### config.mk
export PLATFORM = ihp-sg13g2
export DESIGN_NAME = seq_detect_n
export DESIGN_NICKNAME = d
export VERILOG_FILES = /design/src/rtl/seq_detect_pkg.sv /design/src/rtl/seq_sat_cnt.sv /design/src/rtl/seq_detect_n.sv
export SDC_FILE = /design/constraint.sdc
export NUM_CORES = 1
export LEC_CHECK = 0
export ABC_AREA = 1
export BUFFER_PORTS_ARGS = -buffer_cell sg13g2_buf_4
export CAP_MARGIN = 20
export CORE_AREA = 22 22 85 88
export DETAILED_ROUTE_END_ITERATION = 10
export DIE_AREA = 0 0 107 110
export PLACE_DENSITY = 0.4
export SYNTH_ARGS = -nofsm -noshare
export SYNTH_HDL_FRONTEND = slang
export SYNTH_SLANG_ARGS = --single-unit
### constraint.sdc
create_clock -name clk -period 0.85 [get_ports clk]
set_clock_uncertainty 0.05 [all_clocks]
set_input_delay 0.0425 -clock clk [delete_from_list [all_inputs] [get_ports clk]]
set_output_delay 0.0425 -clock clk [all_outputs]
set_load 0.01 [all_outputs]
### src/rtl/seq_detect_pkg.sv
// Shared constants for the serial sequence detector.
// Holds the default pattern and length, the legal parameter limits and the
// overlap mode encoding used to interpret the overlap_en input.
package seq_detect_pkg;

  localparam int unsigned SeqLenDefault = 4;
  localparam logic [3:0]  SeqPatternDefault = 4'b1011;
  localparam int unsigned CntWDefault = 8;

  localparam int unsigned SeqLenMin = 2;
  localparam int unsigned SeqLenMax = 16;
  localparam int unsigned CntWMin = 1;
  localparam int unsigned CntWMax = 16;

  typedef enum logic {
    ModeNonOverlap = 1'b0,
    ModeOverlap    = 1'b1
  } overlap_mode_e;

endpackage

### src/rtl/seq_sat_cnt.sv
// Saturating up-counter with synchronous clear.
// Ports:
//   clk   - clock, rising edge
//   reset - synchronous active-high reset, loads 0
//   inc   - count one event this cycle
//   clr   - clear this cycle; with inc set in the same cycle the result is 1
//   cnt   - current count, sticks at all-ones
module seq_sat_cnt
  import seq_detect_pkg::*;
#(
  parameter int unsigned CNT_W = CntWDefault
) (
  input  logic             clk,
  input  logic             reset,
  input  logic             inc,
  input  logic             clr,
  output logic [CNT_W-1:0] cnt
);

  if (CNT_W < CntWMin || CNT_W > CntWMax) begin : gen_bad_cnt_w
    $error("seq_sat_cnt: CNT_W out of range");
  end

  logic [CNT_W-1:0] cnt_q, cnt_d;

  always_comb begin
    cnt_d = cnt_q;
    if (clr) begin
      // Clear first, then count the coincident event.
      cnt_d = inc ? CNT_W'(1) : '0;
    end else if (inc && (cnt_q != '1)) begin
      cnt_d = cnt_q + CNT_W'(1);
    end
  end

  always_ff @(posedge clk) begin
    if (reset) begin
      cnt_q <= '0;
    end else begin
      cnt_q <= cnt_d;
    end
  end

  assign cnt = cnt_q;

endmodule

### src/rtl/seq_detect_n.sv
// Serial pattern detector for a SEQ_LEN-bit pattern (MSB received first).
// Build option: define SEQ_DETECT_CNT_EN to include the saturating match counter;
// otherwise match_cnt is constant 0 and clear_cnt is ignored.
// Ports:
//   clk        - clock, rising edge
//   reset      - synchronous active-high reset
//   inp_valid  - qualifies inp_bit
//   inp_bit    - serial data
//   overlap_en - 1: matches may share bits, 0: each match needs fresh bits
//   clear_cnt  - synchronous clear of match_cnt
//   seq_seen   - registered one-cycle pulse after the completing bit
//   match_cnt  - saturating number of matches
module seq_detect_n
  import seq_detect_pkg::*;
#(
  parameter int unsigned        SEQ_LEN     = SeqLenDefault,
  parameter logic [SEQ_LEN-1:0] SEQ_PATTERN = SEQ_LEN'(SeqPatternDefault),
  parameter int unsigned        CNT_W       = CntWDefault
) (
  input  logic             clk,
  input  logic             reset,
  input  logic             inp_valid,
  input  logic             inp_bit,
  input  logic             overlap_en,
  input  logic             clear_cnt,
  output logic             seq_seen,
  output logic [CNT_W-1:0] match_cnt
);

  if (SEQ_LEN < SeqLenMin || SEQ_LEN > SeqLenMax) begin : gen_bad_seq_len
    $error("seq_detect_n: SEQ_LEN out of range");
  end
  if (CNT_W < CntWMin || CNT_W > CntWMax) begin : gen_bad_cnt_w
    $error("seq_detect_n: CNT_W out of range");
  end

  localparam int unsigned      FillW    = $clog2(SEQ_LEN + 1);
  localparam logic [FillW-1:0] FillMax  = FillW'(SEQ_LEN);
  localparam logic [FillW-1:0] FillLast = FillW'(SEQ_LEN - 1);

  logic [SEQ_LEN-1:0] hist_q, hist_d, hist_next;
  logic [FillW-1:0]   fill_q, fill_d;
  logic               seen_q, seen_d;
  logic               match;

  assign hist_next = {hist_q[SEQ_LEN-2:0], inp_bit};
  // The fill guard keeps stale or reset-zero history bits from forming a match.
  assign match = inp_valid && (fill_q >= FillLast) && (hist_next == SEQ_PATTERN);

  always_comb begin
    hist_d = hist_q;
    fill_d = fill_q;
    seen_d = match;
    if (inp_valid) begin
      hist_d = hist_next;
      if (match && (overlap_mode_e'(overlap_en) == ModeNonOverlap)) begin
        fill_d = '0;
      end else if (fill_q != FillMax) begin
        fill_d = fill_q + FillW'(1);
      end
    end
  end

  always_ff @(posedge clk) begin
    if (reset) begin
      hist_q <= '0;
      fill_q <= '0;
      seen_q <= 1'b0;
    end else begin
      hist_q <= hist_d;
      fill_q <= fill_d;
      seen_q <= seen_d;
    end
  end

  assign seq_seen = seen_q;

`ifdef SEQ_DETECT_CNT_EN
  seq_sat_cnt #(
    .CNT_W(CNT_W)
  ) u_sat_cnt (
    .clk  (clk),
    .reset(reset),
    .inc  (match),
    .clr  (clear_cnt),
    .cnt  (match_cnt)
  );
`else
  logic unused_clear_cnt;
  assign unused_clear_cnt = clear_cnt;
  assign match_cnt = '0;
`endif

endmodule

[Word level (Yosys, flattened, before mapping)]
Cells that the tools add are included.
Operators by class
  $add $sub $neg: 1
  magnitude comparators: 1
  equality and inequality tests: 2
  multiplexer cells: 2
  bitwise logic cells: 1
  reductions and logical operators: 5
Operator list (count)
  2-to-1 mux 3 bit: 2
  == test 4 bit (second input constant): 1
  adder 3 x 1 -> 3 bit (second input constant): 1
  greater-or-equal comparator 3 x 2 -> 1 bit (second input constant): 1
  logical AND 1 bit: 3
  inequality test 3 bit (second input constant): 1
  AND reduction 2 bit: 1
  nonzero test 2 bit: 1
  NOT 1 bit: 1
Word-level totals
  bits in registers: 7
  input bits: 6
  output and inout bits: 9
  word-level logic and storage cells: 15

[Logic depth before layout (Yosys ltp)]
Gate-level depths: netlist (run 1).
  word-level depth: 6
  mapped depth: 9
  depth with buffers taken out: 9

[Worst setup path before layout (run 1)]
OpenSTA, ideal clock, no wires.
  path kind: register to register
  start point: register fill_q[0]
  end point: register fill_q[1]
  library setup time: 118 ps
  arrival time: 706 ps
  required time: 682 ps
  slack: -24 ps
  stages on the path, launching flop included: 7
  path buffers: 0
  period minus slack after synthesis: 874 ps
  cells stage by stage: dfrbpq_1 -> nand2_1 -> nand2b_1 -> nand3_1 -> a21oi_1 -> nand2_1 -> nor2b_1
Between the ends
  cells in the longest elaborated chain, start to end: 6
  elaborated cells between the ends (all ways): 10
  classes of those cells: add/sub (1); order compare (1); eq/ne (1); mux (2); reduce/logical (5)
RTL lines
  start: declaration: line seq_detect_n.sv:42  | logic [FillW-1:0] fill_q, fill_d;
  start signal: assignment: line seq_detect_n.sv:71  | fill_q <= fill_d;
  greater-or-equal comparator 3 x 2 -> 1 bit: line seq_detect_n.sv:48  | assign match = inp_valid && (fill_q >= FillLast) && (hist_next == SEQ_PATTERN);
  logical AND 1 bit (2 in series): line seq_detect_n.sv:48
  logical AND 1 bit: line seq_detect_n.sv:56  | if (match && (overlap_mode_e'(overlap_en) == ModeNonOverlap)) begin
  nonzero test 2 bit (no source line)
  AND reduction 2 bit (no source line)
Several ways; a longest one is shown, not always the timed one. The select of a mux whose other input is x is not followed.
A chain may end at the register's enable or synchronous reset.

[Worst setup path after layout (run 1)]
  start point: register hist_q[1]
  end point: register fill_q[1]
Between the ends
  cells in the longest elaborated chain, start to end: 5
  elaborated cells between the ends (all ways): 6
  classes of those cells: eq/ne (1); mux (1); reduce/logical (4)
RTL lines
  start: declaration: line seq_detect_n.sv:41  | logic [SEQ_LEN-1:0] hist_q, hist_d, hist_next;
  start signal: assignment: line seq_detect_n.sv:70  | hist_q <= hist_d;
  == test 4 bit (*): line seq_detect_n.sv:48
  logical AND 1 bit (*): line seq_detect_n.sv:48
  logical AND 1 bit (*): line seq_detect_n.sv:56
  nonzero test 2 bit (no source line)
  AND reduction 2 bit (no source line)
Mark *: on every way between the ends. The rest lies on a longest branch, timed or not.

==> reports/metrics.yaml, run 1 <==
sta:
  slew_headroom: 0.944
  setup_slack_ns: -0.0709
  drv_fanout: 0
  fin_hold_ws_ns: 0.0633
  maxSlewViolCount: 0
  hold_viol: 0
  setup_viol: 2
  final.min_clock_period_ns: 0.921
  timing.setup.tns_ns: -0.0781
  rsz0062_at_grt: "true"
  worstMarginPinSlew_ns: 0.141
  fmaxAchievable_mhz: 1090
  min_period_over_period: 1.08
pwr:
  pwr-share-clk: 0.211
  power_leakage_nw: 191
  combinationalPowerShare: 0.140
  p_sw_mw: 0.144
  seqPwrFrac: 0.649
  swShare: 0.197
  power.density_nw_per_um2: 713
  internal-power_mw: 0.587
  peakVddDrop_v: 0.00235
run_status:
  violations: "setup timing"
  status: "complete, but fails checks"
clock_tree:
  cts_buffer_depth: 2
  holdBufCountCts: 0
  root_buffer: "buf_2"
  cts.sinks: 7
  htreeDepth: 1
  cts_tree: "built"
  numCtsBuffers: 3
  cts.clk_slew.worst_paths_ns: 0.05
  clock_latency_ns: 0.15
setup_path:
  critical-path-max-stage-delay_ns: 0.19
  crit_fanout: 5
  path_class: "flip-flop to flip-flop"
  endpoint_kind: "flip-flop"
  cp_cell_sequence: "inv_2 > nand3_1 > nor2_2 > nand3_1 > buf_4 > nand2_2 > nand2_2 > nand2_2 > nand2_2 > nor2b_1"
  r2r_end: "fill_q[1]$_SDFFE_PP0P_"
  worst-r2r-cell-count: 10
  ff2ff_setup_slack_ns: -0.07
  cpMaxStageDelayCell: "dfrbpq_1"
  r2r_start: "hist_q[1]$_SDFFE_PP0P_"
  cp_data_arrival_time_ns: 0.91
  critPathRequiredTime_ns: 0.83
  startpoint_type: "flip-flop"
  cpMostUsedCell: "nand2_2"
synthesis:
  ys_warn_count: 1
  ys_seq_elements: 7
  avgSynthCellArea_um2: 13.3
  synthesis.area_um2: 757
  synthCells: 57
  synthDistinctLibCells: 17
  yosysSeqAreaShare: 0.453
cells_and_area:
  drive_gt1_frac: 0.195
  syn_to_final_growth_pct: 35.5
  fillerInstances: 292
  final_cells: 87
  seq_area_um2: 343
  multi_input_comb_area_um2: 290
  diodes: 0
  final_nets: 94
flow_run:
  drv_cap: 0
routing:
  wl_um: 1400
  drc_errors: 0
  ant_nets: 0
  wl_per_cell_um: 16.1
  dr.pass1.iters: 4
  via_count: 365
  via_per_inst: 4.20
  drtIter0Drc: 21
floorplanning:
  die-height_um: 110
  die_x_um: 107
  start_util: 0.187
  die_area_um2: 11800
  rows: 17
  io_pins: 15
  taps: 0
  core_um2: 4040
global_route:
  grt_overflow_total: 0
  grt_max_degree: 8
  antenna_found_initial: 0
  grt_pass1_vias: 416
  track_usage: 0.0200
  grt_pass1_wl_um: 2430
place:
  placedCellCount: 82
  place.gp.congestion: 0.482
  port_buffers: 5
min_path:
  hold_end: "fill_q[1]$_SDFFE_PP0P_"
  hold_depth: 4
  worstHoldStart: "reset"
  hold_class: "input port to flip-flop"
## sequential cells by signal, indices dropped and copies added, names as in the netlist
register / cells
hist_q: 3
seq_seen: 1
fill_q: 3
## stage by stage
step | area [um^2] | setup slack, ns | total power [mW] | utilization
finish | 1030 | -0.0709 | 0.731 | 0.254
global route | 1030 | -0.176 | 0.770 | 0.254
CTS | 1010 | -0.0684 | 0.735 | 0.251
detailed placement | 965 | -0.0887 | 0.576 | 0.239
global placement | 965 | -0.0686 | 0.577 | 0.239
floorplan | 851 | -0.0208 | 0.547 | -
## area by class of cell
cell class                 count  share of cell area
timing repair buffer          22               0.198
tie                           15               0.106
clock inverter                 1             0.00531
clock buffer                   3              0.0265
multi-input combinational     31               0.283
sequential                     7               0.335
inverter                       8              0.0460
## placed cells by master, fill, tap and decap left out
| master | Yosys | final |
|---|---|---|
| nand2b_1 | 1 | 1 |
| nor2b_1 | 1 | 1 |
| buf_4 | 0 | 6 |
| nor2_1 | 1 | 1 |
| nand2_2 | 0 | 4 |
| nor2_2 | 1 | 1 |
| nand3_1 | 5 | 5 |
| a21oi_1 | 6 | 5 |
| nand3b_1 | 1 | 1 |
| inv_2 | 2 | 2 |
| a21oi_2 | 0 | 1 |
| and3_1 | 1 | 1 |
| o21ai_1 | 4 | 4 |
| buf_2 | 0 | 3 |
| inv_1 | 6 | 7 |
| buf_1 | 8 | 16 |
| nand2_1 | 10 | 6 |
| tielo | 1 | 8 |
| tiehi | 1 | 7 |
| dfrbpq_1 | 7 | 7 |
## synth_stat cells
master	n	share of area
a21oi_1	6	0.072
and3_1	1	0.017
buf_1	8	0.077
buf_8	1	0.031
dfrbpq_1	7	0.45
inv_1	6	0.043
inv_2	2	0.019
nand2_1	10	0.096
nand2b_1	1	0.012
nand3_1	5	0.060
nand3b_1	1	0.017
nor2_1	1	0.0096
nor2_2	1	0.014
nor2b_1	1	0.012
o21ai_1	4	0.048
tiehi	1	0.0096
tielo	1	0.0096
## critical path: cells and delay by family (launching register included)
family / cells / cell delay [ns]
and+or+nand+nor: 8 / 0.44
DFF: 1 / 0.19
buffers and inverters: 2 / 0.13
## repair_timing
item,4_1_cts,5_1_grt
pin swaps,0,2
endpoints found under the setup margin,2,3
setup buffers,1,0
resized for setup,2,3
## power groups by stage
stage	registers (mW)	clock network (mW)	logic, mW
floorplan	0.483	0	0.0637
global placement	0.481	0	0.0960
detailed placement	0.481	0	0.0954
CTS	0.474	0.163	0.0978
global route	0.476	0.176	0.118
finish	0.474	0.154	0.103
## cells by family (layout without fill, tap and decap cells)
group           after synthesis  in the layout  share of synthesized area
flops                         7              7                      0.453
simple gates                 21             21                      0.237
buf+inv                      17             34                      0.170
other cells                   2             15                     0.0192
compound gates               10             10                      0.120
## routing by layer
layer,GRT usage,up-vias,wire length [um]
Metal3,0.0322,2,583
Metal2,0.0498,141,807
Metal1,-,222,-
Metal4,0,0,6
Metal5,0,-,0
## worst max-delay path by stage
stage	from	end	slack [ns]	depth (start not counted)
after detailed placement	hist_q[1]$_SDFFE_PP0P_	fill_q[1]$_SDFFE_PP0P_	-0.09	8
after floorplan	fill_q[0]$_SDFFE_PP0P_	fill_q[1]$_SDFFE_PP0P_	-0.02	6
after global placement	hist_q[1]$_SDFFE_PP0P_	fill_q[1]$_SDFFE_PP0P_	-0.07	8
after CTS	hist_q[1]$_SDFFE_PP0P_	fill_q[1]$_SDFFE_PP0P_	-0.07	10
after global routing	hist_q[1]$_SDFFE_PP0P_	fill_q[1]$_SDFFE_PP0P_	-0.18	10
final	hist_q[1]$_SDFFE_PP0P_	fill_q[1]$_SDFFE_PP0P_	-0.07	10
No activity file was read; power rests on OpenSTA's default activity.
==> run 2, diff against run 1 <==
--- a/config.mk
+++ b/config.mk
@@ -9,9 +9,9 @@
 export BUFFER_PORTS_ARGS = -buffer_cell sg13g2_buf_4
 export CAP_MARGIN = 20
 export CORE_AREA = 22 22 85 88
+export CTS_CLUSTER_SIZE = 8
 export DETAILED_ROUTE_END_ITERATION = 10
 export DIE_AREA = 0 0 107 110
-export PLACE_DENSITY = 0.4
 export SYNTH_ARGS = -nofsm -noshare
 export SYNTH_HDL_FRONTEND = slang
 export SYNTH_SLANG_ARGS = --single-unit
==> run 2 against run 1 <==
Against the previous run:
- the run still ends with setup timing unresolved
- non-clock buffer count up 3
- fmax decreased by 8.7%
- global-route usage fell by 0.063 points
- routed wire length grew 9.7%
- power fell by 0.15%
- worst hold slack got worse by 0.016 ns
==> reports/metrics.yaml, run 2 (same netlist as run 1, synthesis figures left out) <==
cells_and_area:
  final_nets: 97
  fin_util: 0.258
  mostFrequentLayoutCells: "buf_1 (19), nand2_1 (9), tielo (8)"
  fin_area_um2: 1040
  drive_gt1_frac: 0.178
  syn_to_final_growth_pct: 37.7
  final_common_cell: "buf_1"
  diodes: 0
  fillerInstances: 287
floorplanning:
  die_area_um2: 11800
  die_x_um: 107
  rows: 17
  die-height_um: 110
  core_um2: 4040
  io_pins: 15
  taps: 0
  start_util: 0.187
setup_path:
  r2r_end: "fill_q[1]$_SDFFE_PP0P_"
  crit_path_start: "hist_q[1]$_SDFFE_PP0P_"
  r2r_start: "hist_q[1]$_SDFFE_PP0P_"
  worst-r2r-cell-count: 9
  worstSetupEndpoint: "fill_q[1]$_SDFFE_PP0P_"
  crit_fanout: 4
  critPathRequiredTime_ns: 0.84
  endpoint_kind: "flip-flop"
  ff2ff_setup_slack_ns: -0.16
  startpoint_type: "flip-flop"
  cp_data_arrival_time_ns: 1.00
  path_class: "flip-flop to flip-flop"
place:
  place.gp.congestion: 0.484
  post_dp_cell_area_um2: 951
  dp_hpwl_um: 1150
  port_buffers: 5
sta:
  rsz0062_at_grt: "true"
  setup_viol: 3
  worstMarginPinSlew_ns: 0.120
  maxSlewViolCount: 0
  setup_slack_ns: -0.159
  drv_fanout: 0
  min_period_over_period: 1.19
  fin_hold_ws_ns: 0.0470
  final.min_clock_period_ns: 1.01
  fmaxAchievable_mhz: 991
  slew_headroom: 0.952
  hold_viol: 0
global_route:
  antenna_found_initial: 0
  grt_pass1_wl_um: 2360
  grt_overflow_total: 0
  grt_max_degree: 8
  grt_pass1_vias: 408
  track_usage: 0.0194
clock_tree:
  cts.clk_slew.worst_paths_ns: 0.05
  cts_buffer_depth: 2
  clock_latency_ns: 0.15
  root_buffer: "buf_2"
  cts.sinks: 7
  htreeDepth: 1
  holdBufCountCts: 0
  numCtsBuffers: 3
  cts_tree: "built"
routing:
  wl_metal3_um: 656
  drt-metal2-wl_um: 854
  wl_metal4_um: 22
  drtIter0Drc: 19
  drc_errors: 0
  via_per_inst: 4.42
  dr.pass1.iters: 4
  wl_um: 1530
  via_count: 398
  ant_nets: 0
  wl_per_cell_um: 17.0
run_status:
  violations: "setup timing"
  status: "complete, but fails checks"
pwr:
  power.density_nw_per_um2: 701
  peakVddDrop_v: 0.00153
  power_leakage_nw: 191
min_path:
  hold_class: "input port to flip-flop"
flow_run:
  drv_cap: 0
run 2: worst max-delay path, stage by stage, from the launching register on:
cell and delay, ns:
dfrbpq_2 0.19, inv_2 0.03, nand3_1 0.08, nor2_2 0.08
nand3_1 0.09, buf_4 0.10, buf_1 0.07, a21oi_2 0.08
nand2_1 0.06, nor2b_1 0.07
run 2: what timing repair did:
| item | in CTS | in global routing |
|---|---|---|
| pin swaps | 2 | 3 |
| gates resized for setup | 1 | 3 |
| setup buffers | 2 | 3 |
| endpoints found under the setup margin | 3 | 3 |
run 2: worst min-delay path by stage:
stage | from | cells after the start | slack [ns] | to
floorplan | reset | 3 | 0.12 | fill_q[0]$_SDFFE_PP0P_
global placement | inp_bit | 3 | 0.22 | hist_q[0]$_SDFFE_PP0P_
detailed placement | inp_bit | 3 | 0.21 | hist_q[0]$_SDFFE_PP0P_
CTS | inp_bit | 3 | 0.04 | hist_q[0]$_SDFFE_PP0P_
global route | inp_bit | 3 | 0.05 | hist_q[0]$_SDFFE_PP0P_
finish | inp_bit | 3 | 0.05 | hist_q[0]$_SDFFE_PP0P_
run 2: per-layer routing:
| layer | track usage | vias up | share of wire |
|---|---|---|---|
| Metal2 | 0.0445 | 163 | 0.56 |
| Metal5 | 0 | - | 0 |
| Metal1 | - | 227 | - |
| Metal3 | 0.0341 | 8 | 0.43 |
| Metal4 | 0 | 0 | 0.014 |
run 2: report_power, final:
part	internal (mW)	switching (mW)	total, mW
clock network	0.0732	0.0792	0.153
logic	0.0437	0.0581	0.102
registers	0.470	0.00553	0.476
run 2: layout make-up:
type,instances,area (um^2),area share
clock buffers,3,27.2,0.0261
clock inverters,1,5.44,0.00523
inverters,8,47.2,0.0453
multi-input cells,31,283,0.272
flip-flops and latches,7,345,0.331
tie cells,15,109,0.105
repair buffers,25,225,0.216
run 2: stage by stage:
step / setup slack, ns / TNS, ns / total power, mW / std cells
CTS: -0.0847 / -0.139 / 0.733 / 87
global route: -0.222 / -0.534 / 0.781 / 90
finish: -0.159 / -0.333 / 0.730 / 90
floorplan: -0.0208 / -0.0208 / 0.547 / 70
detailed placement: -0.0973 / -0.191 / 0.573 / 81
global placement: -0.0897 / -0.157 / 0.570 / 81
